==> src/rtl/cpu_pkg.sv <==
// Shared definitions for the 16-bit CPU: opcode constants, fetch state encoding
// and default datapath widths used by the fetch stage and control.
package cpu_pkg;

  localparam int DEF_ADDR_W  = 16;
  localparam int DEF_INSTR_W = 16;

  localparam logic [3:0] OP_HALT  = 4'b0000;
  localparam logic [3:0] OP_LOAD  = 4'b1000;
  localparam logic [3:0] OP_STORE = 4'b1001;
  localparam logic [3:0] OP_BEQ   = 4'b1010;
  localparam logic [3:0] OP_BNE   = 4'b1011;
  localparam logic [3:0] OP_JMP   = 4'b1100;
  localparam logic [3:0] OP_TYPEA = 4'b1111;

  typedef enum logic [1:0] {
    FETCH  = 2'd0,
    FULL   = 2'd1,
    DRAIN  = 2'd2,
    HALTED = 2'd3
  } fetch_state_e;

  function automatic logic is_halt(input logic [3:0] op);
    return (op == OP_HALT);
  endfunction

  function automatic logic is_flow_change(input logic [3:0] op);
    return (op == OP_BEQ) || (op == OP_BNE) || (op == OP_JMP);
  endfunction

endpackage

==> src/rtl/fetch_skid.sv <==
// Single-entry holding register for an instruction word and its address, used
// when a memory response arrives while IF/ID is stalled.
module fetch_skid
  import cpu_pkg::*;
#(
  parameter int ADDR_W  = DEF_ADDR_W,
  parameter int INSTR_W = DEF_INSTR_W
) (
  input  logic               clk,
  input  logic               rst,
  input  logic               load,
  input  logic               pop,
  input  logic               clear,
  input  logic [INSTR_W-1:0] load_instr,
  input  logic [ADDR_W-1:0]  load_pc,
  output logic               valid,
  output logic [INSTR_W-1:0] instr,
  output logic [ADDR_W-1:0]  pc
);

  logic               valid_r;
  logic [INSTR_W-1:0] instr_r;
  logic [ADDR_W-1:0]  pc_r;

  // Holding register; clear outranks load so a flush never keeps stale data.
  always_ff @(posedge clk) begin
    if (rst) begin
      valid_r <= 1'b0;
      instr_r <= {INSTR_W{1'b0}};
      pc_r    <= {ADDR_W{1'b0}};
    end else if (clear) begin
      valid_r <= 1'b0;
    end else if (load) begin
      valid_r <= 1'b1;
      instr_r <= load_instr;
      pc_r    <= load_pc;
    end else if (pop) begin
      valid_r <= 1'b0;
    end else begin
      valid_r <= valid_r;
    end
  end

  assign valid = valid_r;
  assign instr = instr_r;
  assign pc    = pc_r;

endmodule

==> src/rtl/fetch_stage.sv <==
// Instruction fetch stage with IF/ID register, single-outstanding memory requests,
// redirect/stall/halt handling. Optional counters: define FETCH_PERF_CNT_EN.
module fetch_stage
  import cpu_pkg::*;
#(
  parameter int                ADDR_W   = DEF_ADDR_W,
  parameter int                INSTR_W  = DEF_INSTR_W,
  parameter logic [ADDR_W-1:0] RESET_PC = 16'h0000
) (
  input  logic               clk,
  input  logic               rst,
  output logic               imemReq,
  output logic [ADDR_W-1:0]  imemAddr,
  input  logic               imemValid,
  input  logic [INSTR_W-1:0] imemData,
  input  logic               stall,
  input  logic               redirect,
  input  logic [ADDR_W-1:0]  redirectPc,
  output logic               ifIdValid,
  output logic [INSTR_W-1:0] ifIdInstr,
  output logic [ADDR_W-1:0]  ifIdPc,
  output logic [3:0]         opcode,
  output logic [1:0]         multiDiv,
  output logic               halted
`ifdef FETCH_PERF_CNT_EN
  ,
  output logic [31:0]        fetchCount,
  output logic [31:0]        flushCount
`endif
);

  fetch_state_e       state_r, state_nxt_s;
  logic [ADDR_W-1:0]  pc_r, pc_nxt_s;
  logic [ADDR_W-1:0]  drain_pc_r, drain_pc_nxt_s;
  logic               if_valid_r, if_valid_nxt_s;
  logic [INSTR_W-1:0] if_instr_r, if_instr_nxt_s;
  logic [ADDR_W-1:0]  if_pc_r, if_pc_nxt_s;

  logic               can_load_s;
  logic               word_loaded_s;
  logic [ADDR_W-1:0]  pc_inc_s;
  logic [ADDR_W-1:0]  redirect_pc_s;

  logic               skid_load_s, skid_pop_s, skid_clear_s;
  logic               skid_valid_s;
  logic [INSTR_W-1:0] skid_instr_s;
  logic [ADDR_W-1:0]  skid_pc_s;

  assign can_load_s    = !if_valid_r || !stall;
  assign pc_inc_s      = pc_r + ADDR_W'(2);
  assign redirect_pc_s = redirectPc & ~ADDR_W'(1);

  fetch_skid #(
    .ADDR_W (ADDR_W),
    .INSTR_W(INSTR_W)
  ) u_skid (
    .clk       (clk),
    .rst       (rst),
    .load      (skid_load_s),
    .pop       (skid_pop_s),
    .clear     (skid_clear_s),
    .load_instr(imemData),
    .load_pc   (pc_r),
    .valid     (skid_valid_s),
    .instr     (skid_instr_s),
    .pc        (skid_pc_s)
  );

  // Next-state, PC and IF/ID update; redirect overrides stall and halt.
  always_comb begin
    state_nxt_s    = state_r;
    pc_nxt_s       = pc_r;
    drain_pc_nxt_s = drain_pc_r;
    if_valid_nxt_s = if_valid_r;
    if_instr_nxt_s = if_instr_r;
    if_pc_nxt_s    = if_pc_r;
    skid_load_s    = 1'b0;
    skid_pop_s     = 1'b0;
    skid_clear_s   = 1'b0;
    word_loaded_s  = 1'b0;

    if (redirect) begin
      pc_nxt_s       = redirect_pc_s;
      if_valid_nxt_s = 1'b0;
      skid_clear_s   = 1'b1;
      case (state_r)
        FETCH: begin
          if (imemValid) begin
            state_nxt_s = FETCH;
          end else begin
            // The old request is still in flight; keep presenting its address.
            state_nxt_s    = DRAIN;
            drain_pc_nxt_s = pc_r;
          end
        end
        DRAIN: begin
          if (imemValid) begin
            state_nxt_s = FETCH;
          end else begin
            state_nxt_s = DRAIN;
          end
        end
        FULL:    state_nxt_s = FETCH;
        HALTED:  state_nxt_s = FETCH;
        default: state_nxt_s = FETCH;
      endcase
    end else begin
      case (state_r)
        FETCH: begin
          if (imemValid) begin
            pc_nxt_s = pc_inc_s;
            if (can_load_s) begin
              if_valid_nxt_s = 1'b1;
              if_instr_nxt_s = imemData;
              if_pc_nxt_s    = pc_r;
              word_loaded_s  = 1'b1;
              if (is_halt(imemData[INSTR_W-1 -: 4])) begin
                state_nxt_s = HALTED;
              end else begin
                state_nxt_s = FETCH;
              end
            end else begin
              skid_load_s = 1'b1;
              state_nxt_s = FULL;
            end
          end else if (!stall) begin
            // Decode consumed the current word and nothing replaces it.
            if_valid_nxt_s = 1'b0;
          end else begin
            if_valid_nxt_s = if_valid_r;
          end
        end
        FULL: begin
          if (!stall && skid_valid_s) begin
            if_valid_nxt_s = 1'b1;
            if_instr_nxt_s = skid_instr_s;
            if_pc_nxt_s    = skid_pc_s;
            skid_pop_s     = 1'b1;
            word_loaded_s  = 1'b1;
            if (is_halt(skid_instr_s[INSTR_W-1 -: 4])) begin
              state_nxt_s = HALTED;
            end else begin
              state_nxt_s = FETCH;
            end
          end else begin
            state_nxt_s = FULL;
          end
        end
        DRAIN: begin
          if (imemValid) begin
            state_nxt_s = FETCH;
          end else begin
            state_nxt_s = DRAIN;
          end
        end
        HALTED: begin
          state_nxt_s = HALTED;
        end
        default: begin
          state_nxt_s = FETCH;
        end
      endcase
    end
  end

  // State, PC and IF/ID registers.
  always_ff @(posedge clk) begin
    if (rst) begin
      state_r    <= FETCH;
      pc_r       <= RESET_PC;
      drain_pc_r <= {ADDR_W{1'b0}};
      if_valid_r <= 1'b0;
      if_instr_r <= {INSTR_W{1'b0}};
      if_pc_r    <= {ADDR_W{1'b0}};
    end else begin
      state_r    <= state_nxt_s;
      pc_r       <= pc_nxt_s;
      drain_pc_r <= drain_pc_nxt_s;
      if_valid_r <= if_valid_nxt_s;
      if_instr_r <= if_instr_nxt_s;
      if_pc_r    <= if_pc_nxt_s;
    end
  end

`ifdef FETCH_PERF_CNT_EN
  // Loaded-instruction and redirect-cycle counters, free-running with wrap.
  always_ff @(posedge clk) begin
    if (rst) begin
      fetchCount <= 32'd0;
      flushCount <= 32'd0;
    end else begin
      fetchCount <= fetchCount + (word_loaded_s ? 32'd1 : 32'd0);
      flushCount <= flushCount + (redirect ? 32'd1 : 32'd0);
    end
  end
`endif

  assign imemReq   = (state_r == FETCH) || (state_r == DRAIN);
  assign imemAddr  = (state_r == DRAIN) ? drain_pc_r : pc_r;
  assign halted    = (state_r == HALTED);
  assign ifIdValid = if_valid_r;
  assign ifIdInstr = if_instr_r;
  assign ifIdPc    = if_pc_r;
  assign opcode    = if_instr_r[INSTR_W-1 -: 4];
  assign multiDiv  = if_instr_r[1:0];

endmodule
==> config.mk <==
export PLATFORM = asap7
export DESIGN_NAME = fetch_stage
export DESIGN_NICKNAME = d
export VERILOG_FILES = /design/src/rtl/cpu_pkg.sv /design/src/rtl/fetch_skid.sv /design/src/rtl/fetch_stage.sv
export SDC_FILE = /design/constraint.sdc
export NUM_CORES = 1
export LEC_CHECK = 0
export ABC_AREA = 1
export ABC_CLOCK_PERIOD_IN_PS = 208
export BUFFER_PORTS_ARGS = -buffer_cell BUFx4_ASAP7_75t_R
export CAP_MARGIN = 15
export CORE_ASPECT_RATIO = 0.7
export CORE_MARGIN = 1
export CORE_UTILIZATION = 58
export CORNER = BC
export CTS_CLUSTER_DIAMETER = 8
export CTS_CLUSTER_SIZE = 24
export DETAILED_ROUTE_END_ITERATION = 6
export PLACE_DENSITY = 0.8
export SYNTH_ARGS = -nofsm -noshare
export SYNTH_HDL_FRONTEND = slang
export SYNTH_SLANG_ARGS = --single-unit
==> constraint.sdc <==
# times in ps, capacitances in fF
create_clock -name clk -period 208 [get_ports clk]
set_clock_uncertainty 5 [all_clocks]
set_input_delay 20.8 -clock clk [delete_from_list [all_inputs] [get_ports clk]]
set_output_delay 20.8 -clock clk [all_outputs]
set_load 5 [all_outputs]
==> asap7_excerpts/config.mk <==
# Excerpt of asap7/config.mk
# The design's config.mk overrides what is set with ?=.
export DONT_USE_CELLS          = *x1p*_ASAP7* *xp*_ASAP7*
export DONT_USE_CELLS          += SDF* ICG*
export PLACE_DENSITY ?= 0.60
export MIN_ROUTING_LAYER       ?= M2
export MIN_CLK_ROUTING_LAYER   ?= M4
export MAX_ROUTING_LAYER       ?= M7
==> asap7_excerpts/tech.lef <==
# Excerpt of asap7/lef/asap7_tech_1x_201209.lef
LAYER M1
  TYPE ROUTING ;
  DIRECTION VERTICAL ;
  PITCH 0.036 ;
  WIDTH 0.018 ;
END M1
LAYER M2
  TYPE ROUTING ;
  DIRECTION HORIZONTAL ;
  WIDTH 0.018 ;
  PITCH 0.045 0.036 ;
END M2
LAYER M3
  TYPE ROUTING ;
  DIRECTION VERTICAL ;
  PITCH 0.036 ;
  WIDTH 0.018 ;
END M3
LAYER M4
  TYPE ROUTING ;
  DIRECTION HORIZONTAL ;
  PITCH 0.048 ;
  WIDTH 0.024 ;
END M4
LAYER M5
  TYPE ROUTING ;
  DIRECTION VERTICAL ;
  PITCH 0.048 ;
  WIDTH 0.024 ;
END M5
LAYER M6
  TYPE ROUTING ;
  DIRECTION HORIZONTAL ;
  PITCH 0.064 ;
  WIDTH 0.032 ;
END M6
LAYER M7
  TYPE ROUTING ;
  DIRECTION VERTICAL ;
  PITCH 0.064 ;
  WIDTH 0.032 ;
  TYPE ROUTING ;
  DIRECTION VERTICAL ;
END M7
# Excerpt of asap7/lef/asap7sc7p5t_28_R_1x_220121a.lef
SITE asap7sc7p5t
  CLASS CORE ;
  SIZE 0.054 BY 0.270 ;
END asap7sc7p5t
==> asap7_excerpts/setRC.tcl <==
# Excerpt of asap7/setRC.tcl
# kohm/um and fF/um, for estimates until the routed wires are extracted.
set_layer_rc -layer M2 -resistance 4.62311E-02 -capacitance 1.84542E-01
set_layer_rc -layer M3 -resistance 3.63251E-02 -capacitance 1.53955E-01
set_layer_rc -layer M4 -resistance 2.03083E-02 -capacitance 1.89434E-01
set_layer_rc -layer M5 -resistance 1.93005E-02 -capacitance 1.71593E-01
set_layer_rc -layer M6 -resistance 1.18619E-02 -capacitance 1.76146E-01
set_layer_rc -layer M7 -resistance 1.25311E-02 -capacitance 1.47030E-01
set_wire_rc -signal -resistance 3.23151E-02 -capacitance 1.73323E-01
set_wire_rc -clock -resistance 5.13971E-02 -capacitance 1.44549E-01
==> asap7_excerpts/cells.lib <==
/* Excerpt of the cell library that the flow read, with its values unchanged. It holds, for a
   selection of cell families, the type with the most instances after synthesis of run 1. It also
   covers part of the worst setup path after synthesis of run 1. Delay tables are given for some
   arcs of that path, cut to the rows and columns near its slews and loads. Of an arc's conditions,
   only those that set its delay on the path are kept. Further tables are examples, with their first
   few index points only. Units and nominal conditions, the same in each file, are given once.
   Everything else is left out. */
/* asap7/lib/NLDM/asap7sc7p5t_AO_RVT_FF_nldm_211120.lib.gz */
library (asap7sc7p5t_AO_RVT_FF_nldm_211120) {
  delay_model : table_lookup;
  capacitive_load_unit (1,ff);
  leakage_power_unit : "1pW";
  time_unit : "1ps";
  voltage_unit : "1V";
  input_threshold_pct_fall : 50;
  input_threshold_pct_rise : 50;
  nom_temperature : 0;
  nom_voltage : 0.77;
  output_threshold_pct_fall : 50;
  output_threshold_pct_rise : 50;
  slew_lower_threshold_pct_fall : 10;
  slew_lower_threshold_pct_rise : 10;
  slew_upper_threshold_pct_fall : 90;
  slew_upper_threshold_pct_rise : 90;
  operating_conditions (PVT_0P77V_0C) {
    process : 1;
    temperature : 0;
    voltage : 0.77;
  }
  lu_table_template (delay_template_7x7_x1) {
    variable_1 : input_net_transition;
    variable_2 : total_output_net_capacitance;
  }
  cell (AO21x1_ASAP7_75t_R) {
    area : 0.08748;
    leakage_power () {
      value : 82.0151;
    }
    pin (Y) {
      direction : output;
      function : "(A1 * A2) + (B)";
    }
    pin (A1) {
      direction : input;
      capacitance : 0.620008;
    }
    pin (A2) {
      direction : input;
      capacitance : 0.634173;
    }
    pin (B) {
      direction : input;
      capacitance : 0.634463;
    }
  }
  cell (AO21x2_ASAP7_75t_R) {
    area : 0.10206;
    pin (Y) {
      direction : output;
      function : "(A1 * A2) + (B)";
      timing () {
        related_pin : "B";
        timing_sense : positive_unate;
        timing_type : combinational;
        when : "(!A1 * A2)";
        cell_fall (delay_template_7x7_x1) {
          index_1 ("20, 40");
          index_2 ("2.88, 5.76");
          values ( \
            "24.0298, 28.1465", \
            "27.9075, 32.0717" \
          );
        }
      }
    }
    pin (A1) {
      direction : input;
      capacitance : 0.619635;
    }
    pin (A2) {
      direction : input;
      capacitance : 0.635558;
    }
    pin (B) {
      direction : input;
      capacitance : 0.635811;
    }
  }
}
/* asap7/lib/NLDM/asap7sc7p5t_INVBUF_RVT_FF_nldm_220122.lib.gz */
library (asap7sc7p5t_INVBUF_RVT_FF_nldm_211120) {
  lu_table_template (delay_template_7x7_x1) {
    variable_1 : input_net_transition;
    variable_2 : total_output_net_capacitance;
  }
  cell (BUFx6f_ASAP7_75t_R) {
    area : 0.1458;
    pin (Y) {
      direction : output;
      function : "A";
      timing () {
        related_pin : "A";
        timing_sense : positive_unate;
        timing_type : combinational;
        cell_fall (delay_template_7x7_x1) {
          index_1 ("40, 80, 160");
          index_2 ("2.88, 5.76, 11.52");
          values ( \
            "20.8547, 22.59, 25.426", \
            "27.0463, 28.9333, 31.9833", \
            "35.7222, 37.8226, 41.1084" \
          );
        }
      }
    }
    pin (A) {
      direction : input;
      capacitance : 1.33316;
    }
  }
  cell (INVx1_ASAP7_75t_R) {
    area : 0.04374;
    leakage_power () {
      value : 32.6162;
    }
    pin (Y) {
      direction : output;
      function : "!A";
    }
    pin (A) {
      direction : input;
      capacitance : 0.683716;
    }
  }
}
/* asap7/lib/NLDM/asap7sc7p5t_OA_RVT_FF_nldm_211120.lib.gz */
library (asap7sc7p5t_OA_RVT_FF_nldm_211120) {
  lu_table_template (delay_template_7x7_x1) {
    variable_1 : input_net_transition;
    variable_2 : total_output_net_capacitance;
  }
  power_lut_template (power_template_7x7_x1) {
    variable_1 : input_transition_time;
    variable_2 : total_output_net_capacitance;
  }
  cell (OAI21x1_ASAP7_75t_R) {
    area : 0.11664;
    leakage_power () {
      value : 91.5746;
    }
    pin (Y) {
      direction : output;
      function : "(!A1 * !A2) + (!B)";
      timing () {
        related_pin : "A2";
        timing_sense : negative_unate;
        timing_type : combinational;
        cell_fall (delay_template_7x7_x1) {
          index_1 ("10, 20");
          index_2 ("1.44, 2.88");
          values ( \
            "8.62288, 11.5487", \
            "10.1542, 13.3661" \
          );
        }
      }
      internal_power () {
        related_pin : "B";
        when : "(!A1 * A2)";
        rise_power (power_template_7x7_x1) {
          index_1 ("5, 10");
          index_2 ("0.72, 1.44");
          values ( \
            "0.448331, 0.457", \
            "0.437945, 0.443176" \
          );
        }
      }
    }
    pin (A1) {
      direction : input;
      capacitance : 1.23921;
    }
    pin (A2) {
      direction : input;
      capacitance : 1.07892;
    }
    pin (B) {
      direction : input;
      capacitance : 1.37889;
    }
  }
}
/* asap7/lib/NLDM/asap7sc7p5t_SIMPLE_RVT_FF_nldm_211120.lib.gz */
library (asap7sc7p5t_SIMPLE_RVT_FF_nldm_250407) {
  lu_table_template (delay_template_7x7) {
    variable_1 : input_net_transition;
    variable_2 : total_output_net_capacitance;
  }
  cell (NAND3x2_ASAP7_75t_R) {
    area : 0.2916;
    pin (Y) {
      direction : output;
      function : "(!A) + (!B) + (!C)";
      timing () {
        related_pin : "B";
        timing_sense : negative_unate;
        timing_type : combinational;
        cell_rise (delay_template_7x7) {
          index_1 ("10, 20");
          index_2 ("2.88, 5.76, 11.52");
          values ( \
            "13.1191, 17.1879, 25.0688", \
            "16.4455, 20.5428, 28.4469" \
          );
        }
      }
    }
    pin (A) {
      direction : input;
      capacitance : 2.8911;
    }
    pin (B) {
      direction : input;
      capacitance : 2.82094;
    }
    pin (C) {
      direction : input;
      capacitance : 2.6173;
    }
  }
  cell (NOR2x1_ASAP7_75t_R) {
    area : 0.08748;
    cell_leakage_power : 45.8729;
    leakage_power () {
      value : 45.8729;
    }
    pin (Y) {
      direction : output;
      function : "(!A * !B)";
    }
    pin (A) {
      direction : input;
      capacitance : 1.08944;
    }
    pin (B) {
      direction : input;
      capacitance : 1.10419;
    }
  }
  cell (NOR2x2_ASAP7_75t_R) {
    area : 0.1458;
    pin (Y) {
      direction : output;
      function : "(!A * !B)";
      timing () {
        related_pin : "B";
        timing_sense : negative_unate;
        timing_type : combinational;
        cell_rise (delay_template_7x7) {
          index_1 ("10, 20, 40");
          index_2 ("1.44, 2.88");
          values ( \
            "7.48035, 9.57951", \
            "9.25752, 12.0381", \
            "11.6423, 15.2468" \
          );
        }
      }
    }
    pin (A) {
      direction : input;
      capacitance : 2.10831;
    }
    pin (B) {
      direction : input;
      capacitance : 2.22658;
    }
  }
}
/* asap7/lib/NLDM/asap7sc7p5t_SEQ_RVT_FF_nldm_220123.lib */
library (asap7sc7p5t_SEQ_RVT_FF_nldm_220123) {
  power_lut_template (passive_power_template_7x1) {
    variable_1 : input_transition_time;
  }
  cell (DFFHQNx1_ASAP7_75t_R) {
    area : 0.2916;
    leakage_power () {
      value : 150.698;
    }
    pin (QN) {
      direction : output;
      function : "IQN";
    }
    pin (CLK) {
      direction : input;
      capacitance : 0.52201;
      internal_power () {
        when : "(!D * !QN)";
        fall_power (passive_power_template_7x1) {
          index_1 ("5, 10");
          values ( \
            "0.729938, 0.724046" \
          );
        }
      }
    }
    pin (D) {
      direction : input;
      capacitance : 0.62135;
    }
    ff (IQN,IQNN) {
      clocked_on : "CLK";
      next_state : "!D";
    }
  }
}
==> The excerpt's cells in the synthesized netlist of run 1 <==
{ "synth_cells_by_type": {"columns": ["cell", "count", "total_area_um2"], "rows": [
  ["DFFHQNx1", 96, 27.994],
  ["NOR2x1", 72, 6.299],
  ["OAI21x1", 66, 7.698],
  ["AO21x1", 57, 4.986],
  ["INVx1", 56, 2.449],
  ["NOR2x2", 29, 4.228],
  ["BUFx6f", 4, 0.583],
  ["NAND3x2", 1, 0.292],
  ["AO21x2", 1, 0.102],
  ["other types (25)", 236, 23.751],
  ["total", 618, 78.382]
]} }

==> Slew, load and delay along the worst setup path after synthesis of run 1 <==
No wires, ideal clock.
{ "synth_path_start": {"kind": "flip-flop to flip-flop", "launch_clock_arrival_ps": 0.0} }
{ "synth_path_arcs": {"columns": ["cell", "pins", "edges", "in_slew_ps", "load_fF", "cell_delay_ps"], "rows": [
  ["DFFHQNx1", "CLK to QN", "rise to fall", 0.0, 6.33, 50.4],
  ["BUFx6f", "A to Y", "fall to fall", 40.8, 8.46, 24.1],
  ["INVx3", "A to Y", "fall to rise", 11.8, 3.32, 8.1],
  ["NAND2x2", "B to Y", "rise to fall", 9.8, 7.40, 12.9],
  ["AO21x2", "B to Y", "fall to fall", 20.4, 3.78, 25.4],
  ["NAND3x2", "B to Y", "fall to rise", 13.9, 6.88, 20.0],
  ["BUFx4f", "A to Y", "rise to rise", 32.0, 10.78, 24.6],
  ["OAI21x1", "A2 to Y", "rise to fall", 19.7, 2.22, 11.8],
  ["NOR2x2", "B to Y", "fall to rise", 22.1, 0.62, 7.9]
]} }
{ "synth_capture": {"arrival_time_ps": 185.1, "required_ps": 187.6, "slack_ps": 2.6} }

==> flow_summary.yaml, run 1 <==
floorplanning:
  ios: 94
  row_count: 35
  floorplan.die.height_um: 11.7
  fp.dieW_um: 15.9
  initial_core_util_pct: 60.0
  dieArea_um2: 186
  core_um2: 131
global_routing:
  overflow: 0
  grt_pass1_wl_um: 2490
  grt_max_degree: 65
  grt_use_total_pct: 10.3
  first_global_vias: 5388
detailed_routing:
  routed-wl-m3_um: 708
  dr_wl_m4_um: 148
  ant_nets: 0
  detail_route.wirelength.m2_um: 608
  drc: 0
  wl_um: 1500
  dr.pass1.iters: 4
  vias_per_cell: 6.63
  wire_per_inst_um: 1.76
  first_iter_violations: 137
  vias: 5651
power_and_ir_drop:
  vdd_ir_drop_max_mv: 7.24
  p_comb_share_pct: 27.7
  clock_power_share_pct: 29.9
  p_int_uw: 1260
  p_leak_uw: 0.0613
  seq_power_share_pct: 42.5
  p_sw_uw: 553
  powerDensity_nw_per_um2: 18400
  swShare_pct: 30.5
synth:
  synth_common_cells: "DFFHQNx1, NOR2x1, OAI21x1"
  syn_area_per_cell_um2: 0.127
  synth_most_common_cell: "DFFHQNx1"
  synth.distinct_cells: 34
  ys_warn_count: 1
  syn_inst: 618
  synth_area_leader_cell: "DFFHQNx1"
  synth_area_leaders: "DFFHQNx1, OAI21x1, NOR2x1, AOI21x1, AO21x1"
  ys_ff_latch: 96
  netlist_area_um2: 78.4
  seq_area_frac_synth_pct: 35.7
  synthArstFlopShare_pct: 0
  synthFlopType: "DFFHQNx1"
  synthDominantCellAreaShare_pct: 35.7
outcome:
  status: "finished, violations left"
  violations: "negative setup slack"
run:
  drv_cap: 0
finish:
  area_growth_pct: 25.4
  multi_input_area_um2: 43.8
  layout.cells.non_filler: 852
  n_antenna_cell: 0
  drive_above_1_share_pct: 40.5
  nets: 814
  seq_area_um2: 28.0
  design_area_um2: 98.3
  filler_cell_count: 639
hold_path:
  holdPathStages: 5
  min_from: "stall"
  hold-path-endpoint: "ifIdValid$_SDFFE_PP0P_"
  hold_class: "primary input to flop"
critical_path:
  cp-start-kind: "flop"
  reg2reg_depth: 9
  crit_arrival_ps: 254
  r2r-end: "ifIdPc[9]$_SDFFE_PP0P_"
  required_ps: 244
  rrSetupSlack_ps: -10
  path_max_fanout: 63
  timing.rr.start: "state_r[0]$_SDFFE_PP0P_"
  end_kind: "flop"
  critical_path_class: "flop to flop"
place:
  place.gp.congestion: 0.532
  place_area_um2: 88.6
  dp.final_hpwl_um: 1060
  io_buffer_count: 90
  place_inst: 756
timing:
  max_freq_mhz: 4590
  setup_viol: 39
  timing.hold.ws_ps: 3.02
  drv_slew: 0
  fin_crit_sh_pct: 105
  timing.final.crit_period_ps: 218
  worstMarginPinSlew_ps: 132
  timing.final.ws_setup_ps: -9.94
  finalHoldViolations: 0
  relSlewSlack_pct: 58.7
  fin_tns_setup_ps: -308
  rsz0062_at_grt: "true"
clocking:
  clkSinkCount: 96
  cts_tree: "done"
  numCtsBuffers: 9
  htreeDepth: 3
  clockRootBuffer: "BUFx4"
  clk_latency_ps: 50
  clkTransAtPathRegs_ps: 23
  clock_path_buffers: 2
-- cell usage in the layout, fill, tap and decap left out, drive strengths merged --
| master | instances |
|---|---|
| AND2 | 36 |
| AND3 | 7 |
| AO21 | 58 |
| AOI21 | 53 |
| AOI22 | 11 |
| AOI221 | 1 |
| BUF | 209 |
| DFFHQN | 96 |
| INV | 62 |
| NAND2 | 53 |
| NAND3 | 3 |
| NOR2 | 101 |
| NOR3 | 1 |
| OA21 | 1 |
| OA211 | 16 |
| OAI21 | 66 |
| OR2 | 1 |
| OR3 | 1 |
| OR4 | 1 |
| TIELO | 2 |
| XOR2 | 3 |
-- stage by stage --
step / setup slack (ps) / total power (uW) / util, %
after floorplan: 2.57 / 1130 / -
after global placement: 13.9 / 1240 / 67.8
after detailed placement: 13.4 / 1240 / 67.8
after CTS: -9.44 / 1800 / 74.8
after global routing: -16.3 / 1850 / 75.2
final: -9.94 / 1810 / 75.2
-- how the worst max path moves through the flow --
| stage | start | end | slack (ps) |
|---|---|---|---|
| 2_1_floorplan | state_r[0]$_SDFFE_PP0P_ | ifIdInstr[10]$_SDFFE_PP0P_ | 3 |
| 3_5_place_dp | state_r[1]$_SDFFE_PP0P_ | ifIdInstr[13]$_SDFFE_PP0P_ | 13 |
| 5_1_grt | state_r[0]$_SDFFE_PP0P_ | imemAddr[15] | -16 |
| 3_3_place_gp | state_r[1]$_SDFFE_PP0P_ | u_skid.instr[1]$_SDFFE_PP0P_ | 14 |
| 6_report | state_r[0]$_SDFFE_PP0P_ | ifIdPc[9]$_SDFFE_PP0P_ | -10 |
| 4_1_cts | state_r[0]$_SDFFE_PP0P_ | imemAddr[15] | -9 |
-- power groups by stage --
stage | clock network [uW] | registers [uW] | logic, uW
finish | 541 | 769 | 501
global route | 560 | 771 | 517
CTS | 543 | 768 | 494
floorplan | 0 | 792 | 339
global placement | 0 | 796 | 441
detailed placement | 0 | 796 | 445
-- per-layer routing --
metal / share of wire (%) / track usage [%]
M5: 2.4 / 2.07
M7: 0 / 0
M6: 0 / 0
M2: 41 / 25.3
M3: 47 / 19.5
M4: 9.9 / 3.31
-- critical path: stages (launching register included) --
cell,delay [ps]
DFFHQNx2,49
INVx3,10
BUFx3,13
BUFx3,13
NAND2x2,8
BUFx24,22
NOR2x1,16
AO21x1,17
OAI21x1,11
NOR2x2,9
-- cells by family (layout without fill, tap and decap cells) --
family | Yosys count | count (layout) | synth area share (%)
AO/OA/AOI/OAI | 206 | 206 | 29.0
buffers and inverters | 108 | 271 | 8.87
AND/OR/NAND/NOR | 204 | 204 | 25.7
flip-flops | 96 | 96 | 35.7
XOR/XNOR | 3 | 3 | 0.614
other | 1 | 2 | 0.0558
-- final cells by class --
class / instances / area share [%]
Timing Repair Buffer: 196 / 19.5
Tap cell: 70 / 2.08
Clock inverter: 3 / 0.312
Inverter: 59 / 2.76
Tie cell: 2 / 0.0890
Clock buffer: 13 / 2.14
Sequential cell: 96 / 28.5
Multi-Input combinational cell: 413 / 44.6
-- flip-flops by register name (all words and copies together) (netlist names) --
register	flops
drain_pc_r	15
ifIdInstr	16
ifIdPc	15
ifIdValid	1
pc_r	15
state_r	2
u_skid.instr	16
u_skid.pc	15
u_skid.valid	1
-- what timing repair did --
item | in CTS | in global routing
hold buffers | 73 | 0
cloned | 2 | 0
endpoints found under the hold margin | 33 | 0
setup endpoints to repair | 15 | 19
gates resized for setup | 41 | 9
setup buffers | 4 | 1
Note: power is estimated with default switching activity, not from simulation.
==> run 2: changes to the inputs <==
ABC_CLOCK_PERIOD_IN_PS = 270   (was 208)
CORE_UTILIZATION = 60   (was 58)
PLACE_DENSITY = 0.83   (was 0.8)
clock period = 270 ps   (was 208 ps; I/O delays follow)
==> run 2 against run 1 <==
The flow now finishes without violations. Critical path type is now flop to output pin. Register-to-register slack better by 59 ps. Worst hold slack worse by 1.2 ps. Sequential share of layout area up 1.1 points. Critical endpoint is now imemAddr[7]. Via count down 4.3%. Non-clock buffer count down 43. First-iteration DRC count down 7.3%. Die area down 2.8%. Cell count down 5.0%.
==> flow_summary.yaml, run 2 (synthesis results as in run 1) <==
power_and_ir_drop:
  clock_power_share_pct: 38.0
  seq_power_share_pct: 38.9
  swShare_pct: 27.0
  p_sw_uw: 411
  p_comb_share_pct: 23.2
  p_leak_uw: 0.0576
  p_int_uw: 1110
  powerDensity_nw_per_um2: 16100
  vdd_ir_drop_max_mv: 5.53
detailed_routing:
  vias: 5406
  drc: 0
  dr_wl_m4_um: 137
  ant_nets: 0
  routed-wl-m3_um: 652
  detail_route.wirelength.m2_um: 591
  first_iter_violations: 127
  wl_um: 1420
  wire_per_inst_um: 1.76
  vias_per_cell: 6.68
  dr.pass1.iters: 3
timing:
  worstMarginPinSlew_ps: 125
  fin_crit_sh_pct: 95.8
  timing.final.ws_setup_ps: 11.2
  timing.hold.ws_ps: 1.86
  finalHoldViolations: 0
  fin_tns_setup_ps: 0
  drv_slew: 0
  max_freq_mhz: 3860
  setup_viol: 0
  timing.final.crit_period_ps: 259
  rsz0062_at_grt: "false"
  relSlewSlack_pct: 60.9
clocking:
  cts_tree: "done"
  clkTransAtPathRegs_ps: 24
  numCtsBuffers: 9
  clock_path_buffers: 2
  clk_latency_ps: 50
  clockRootBuffer: "BUFx4"
  clkSinkCount: 96
  htreeDepth: 3
floorplanning:
  fp.dieW_um: 15.7
  ios: 94
  initial_core_util_pct: 61.0
  core_um2: 129
  floorplan.die.height_um: 11.6
  dieArea_um2: 181
  row_count: 35
global_routing:
  first_global_vias: 5093
  grtUsagem2_pct: 24.1
  grt_max_degree: 64
  overflow: 0
  grt_use_total_pct: 9.75
  use_m4_pct: 3.13
  busiest_layer: "M2"
  grt_pass1_wl_um: 2340
  grt_util_m3_pct: 18.2
finish:
  n_antenna_cell: 0
  final_common_cell: "BUFx4"
  design_area_um2: 94.5
  layout_common_cells: "BUFx4, DFFHQNx1, NOR2x1, OAI21x1, AO21x1"
  area_growth_pct: 20.5
  drive_above_1_share_pct: 36.0
  nets: 771
critical_path:
  cp-start-kind: "flop"
  required_ps: 238
  rrSetupSlack_ps: 49
  timing.rr.start: "state_r[0]$_SDFFE_PP0P_"
  critical_path_class: "flop to output pin"
  path_max_fanout: 31
  end_kind: "output pin"
  worstSetupStartpoint: "state_r[0]$_SDFFE_PP0P_"
  crit_arrival_ps: 227
place:
  io_buffer_count: 90
  post-place-ws_ps: 42.8
  dp.final_hpwl_um: 1050
  place.gp.congestion: 0.528
  place_area_um2: 87.3
outcome:
  status: "finished, final reports clean"
run:
  drv_cap: 0
hold_path:
  hold_class: "primary input to flop"
  min_from: "imemData[6]"
## run 2: changes by cell type in the layout (fill, tap and decap cells not counted), sizes merged
cell	previous run	this run
BUF	209	169
INV	62	59
## run 2: worst paths after layout
kind	cells after the start	endpoint
worst max-delay path	7	imemAddr[7]
worst min-delay path	4	u_skid.instr[6]$_SDFFE_PP0P_
worst max register to register	7	ifIdPc[11]$_SDFFE_PP0P_
worst min register to register	1	u_skid.pc[11]$_SDFFE_PP0P_
## run 2: power by group through the flow
stage | clock (uW) | combinational (uW) | sequential (uW)
after floorplan | 0 | 261 | 610
after global placement | 0 | 331 | 614
after detailed placement | 0 | 334 | 614
after CTS | 582 | 350 | 593
after global routing | 593 | 366 | 593
final | 578 | 352 | 592
## run 2: repair_timing
action                     in CTS  in global routing
setup endpoints to repair      15                 12
setup buffers                   1                  3
hold buffers                   42                  1
hold endpoints to repair       30                  1
gates resized for setup         3                  0
## run 2: metal layers
metal	up-vias	share of wire, %
M5	0	2.8
M2	2820	42
M3	305	46
M6	0	0
M1	2226	-
M4	55	9.6
M7	-	0
## run 2: worst max-delay path: stages, from the launching register on
cell	delay, ps
DFFHQNx2	49
INVx3	10
NOR2x1	10
INVx1	7
BUFx4	34
NOR2x1	14
AO21x1	18
BUFx4	22
## run 2: cell type report
type / instances / area [um^2]
clock buffers: 16 / 3.66
fillers: 620 / 34.1
inverters: 59 / 2.65
multi-input cells: 413 / 43.4
flip-flops and latches: 96 / 28.0
well taps: 70 / 2.04
tie cells: 2 / 0.0875
repair buffers: 153 / 14.6
## run 2: through the flow
| stage | power, uW | instances | util [%] |
|---|---|---|---|
| 2_1_floorplan | 871 | 619 | - |
| 3_3_place_gp | 945 | 746 | 67.9 |
| 3_5_place_dp | 948 | 746 | 67.9 |
| 4_1_cts | 1520 | 805 | 73.2 |
| 5_1_grt | 1550 | 809 | 73.5 |
| 6_report | 1520 | 809 | 73.5 |
==> run 3: changes to the inputs <==
CORE_UTILIZATION = 40   (was 60)
PLACE_DENSITY = 0.59   (was 0.83)
==> run 3 against run 2 <==
Worst hold slack improved by 0.60 ps. Power fell by 15%. Global-route usage fell by 2.5 points. Flip-flop and latch count did not move. Combinational power barely moved. Via count fell by 1.2%. Fmax fell by 0.29%. Cell count rose by 2.2%.
==> flow_summary.yaml, run 3 (synthesis results as in run 1) <==
timing:
  finalHoldViolations: 0
  timing.final.ws_setup_ps: 10.5
  max_freq_mhz: 3850
  fin_tns_setup_ps: 0
  drv_slew: 0
  worstMarginPinSlew_ps: 102
  timing.final.crit_period_ps: 260
  fin_crit_sh_pct: 96.1
  rsz0062_at_grt: "false"
  relSlewSlack_pct: 68.2
  setup_viol: 0
detailed_routing:
  dr_wl_m4_um: 109
  vias_per_cell: 6.46
  vias: 5342
  first_iter_violations: 105
  dr.pass1.iters: 4
  wire_per_inst_um: 1.77
  routed-wl-m3_um: 618
  drc: 0
  ant_nets: 0
  wl_um: 1460
  detail_route.wirelength.m2_um: 690
power_and_ir_drop:
  p_leak_uw: 0.0554
  vdd_ir_drop_max_mv: 6.33
  powerDensity_nw_per_um2: 13800
floorplanning:
  fp.dieW_um: 18.7
  dieArea_um2: 257
  floorplan.die.height_um: 13.7
  core_um2: 194
  ios: 94
  row_count: 43
  initial_core_util_pct: 40.5
run:
  drv_cap: 0
critical_path:
  critical_path_class: "flop to output pin"
  cpMostUsedCell: "NOR2x1"
  max_stage_delay_ps: 61
  cp-start-kind: "flop"
  end_kind: "output pin"
  cp_top_family: "flip-flops"
  crit_slowest_cell: "DFFHQNx2"
  required_ps: 238
  crit_arrival_ps: 228
  path_cells: "NOR2x1, INVx1, BUFx6f, NOR2x1, AO21x1, BUFx4"
  path_max_fanout: 31
  crit_buf_inv: 3
finish:
  layout_common_cells: "BUFx4, DFFHQNx1, NOR2x1, OAI21x1, AO21x1"
  n_antenna_cell: 0
  area_growth_pct: 18.9
  final_common_cell: "BUFx4"
  nets: 773
  drive_above_1_share_pct: 36.0
global_routing:
  grt_use_total_pct: 7.20
  overflow: 0
  grt_pass1_wl_um: 2410
  grt_max_degree: 64
  first_global_vias: 5056
hold_path:
  hold_class: "primary input to flop"
clocking:
  cts_setup_buffers: 0
  clock_path_buffers: 2
  cts_tree: "done"
  clkTransAtPathRegs_ps: 22
  clockRootBuffer: "BUFx4"
  clk_latency_ps: 50
  clkSinkCount: 96
  htreeDepth: 3
  numCtsBuffers: 9
outcome:
  status: "finished, final reports clean"
place:
  io_buffer_count: 90
  dp.final_hpwl_um: 1120
  post-place-ws_ps: 39.3
  place.gp.congestion: 0.541
[run 3: worst reg2reg max path: stages, from the launching register on]
cell and delay (ps):
DFFHQNx2 62, AND3x4 31, NAND2x1 16, OR2x2 40, BUFx6f 34, OAI21x1 19, AOI21x1 12
[run 3: final timing paths]
check / from / end / slack [ps] / cells past startpoint
worst max-delay path: state_r[1]$_SDFFE_PP0P_ / imemAddr[4] / 10 / 6
worst max register to register: state_r[1]$_SDFFE_PP0P_ / u_skid.instr[15]$_SDFFE_PP0P_ / 40 / 6
worst min-delay path: imemData[1] / u_skid.instr[1]$_SDFFE_PP0P_ / 2 / 4
worst min register to register: u_skid.instr[10]$_SDFFE_PP0P_ / u_skid.instr[10]$_SDFFE_PP0P_ / 33 / 1
[run 3: area by class of cell]
cell class                 count  area (um^2)
tie                            2       0.0875
inverter                      59         2.65
sequential                    96         28.0
fill                         975          101
multi-input combinational    413         43.4
clock inverter                 5        0.437
tap                           86         2.51
timing repair buffer         155         14.6
clock buffer                  11         1.47
[run 3: routing by layer]
metal | share of wire [%] | track usage (%) | vias up
M7 | 0 | 0 | -
M6 | 0 | 0 | 0
M5 | 3.1 | 1.91 | 0
M4 | 7.4 | 2.93 | 64
M3 | 42 | 11.9 | 220
M2 | 47 | 18.9 | 2828
M1 | - | - | 2230
[run 3: through the flow]
| stage | utilization (%) | cells | area [um^2] | hold WS, ps | total power, uW |
|---|---|---|---|---|---|
| 4_1_cts | 48.1 | 826 | 93.1 | 0.205 | 1300 |
| 2_1_floorplan | - | 619 | 78.4 | 24.6 | 871 |
| 3_5_place_dp | 45.3 | 763 | 87.8 | 32.6 | 951 |
| 3_3_place_gp | 45.3 | 763 | 87.8 | 32.2 | 949 |
| 5_1_grt | 48.1 | 827 | 93.2 | 0.0356 | 1330 |
| 6_report | 48.1 | 827 | 93.2 | 2.45 | 1290 |
[run 3: report_power, final]
group	internal (uW)	total, uW	switching [uW]
combinational	157	351	194
sequential	571	592	21.4
clock	151	347	197
[run 3: repair_timing]
item | 4_1_cts | 5_1_grt
setup endpoints to repair | 0 | 15
hold buffers | 47 | 1
endpoints found under the hold margin | 30 | 1
resized for setup | 0 | 1
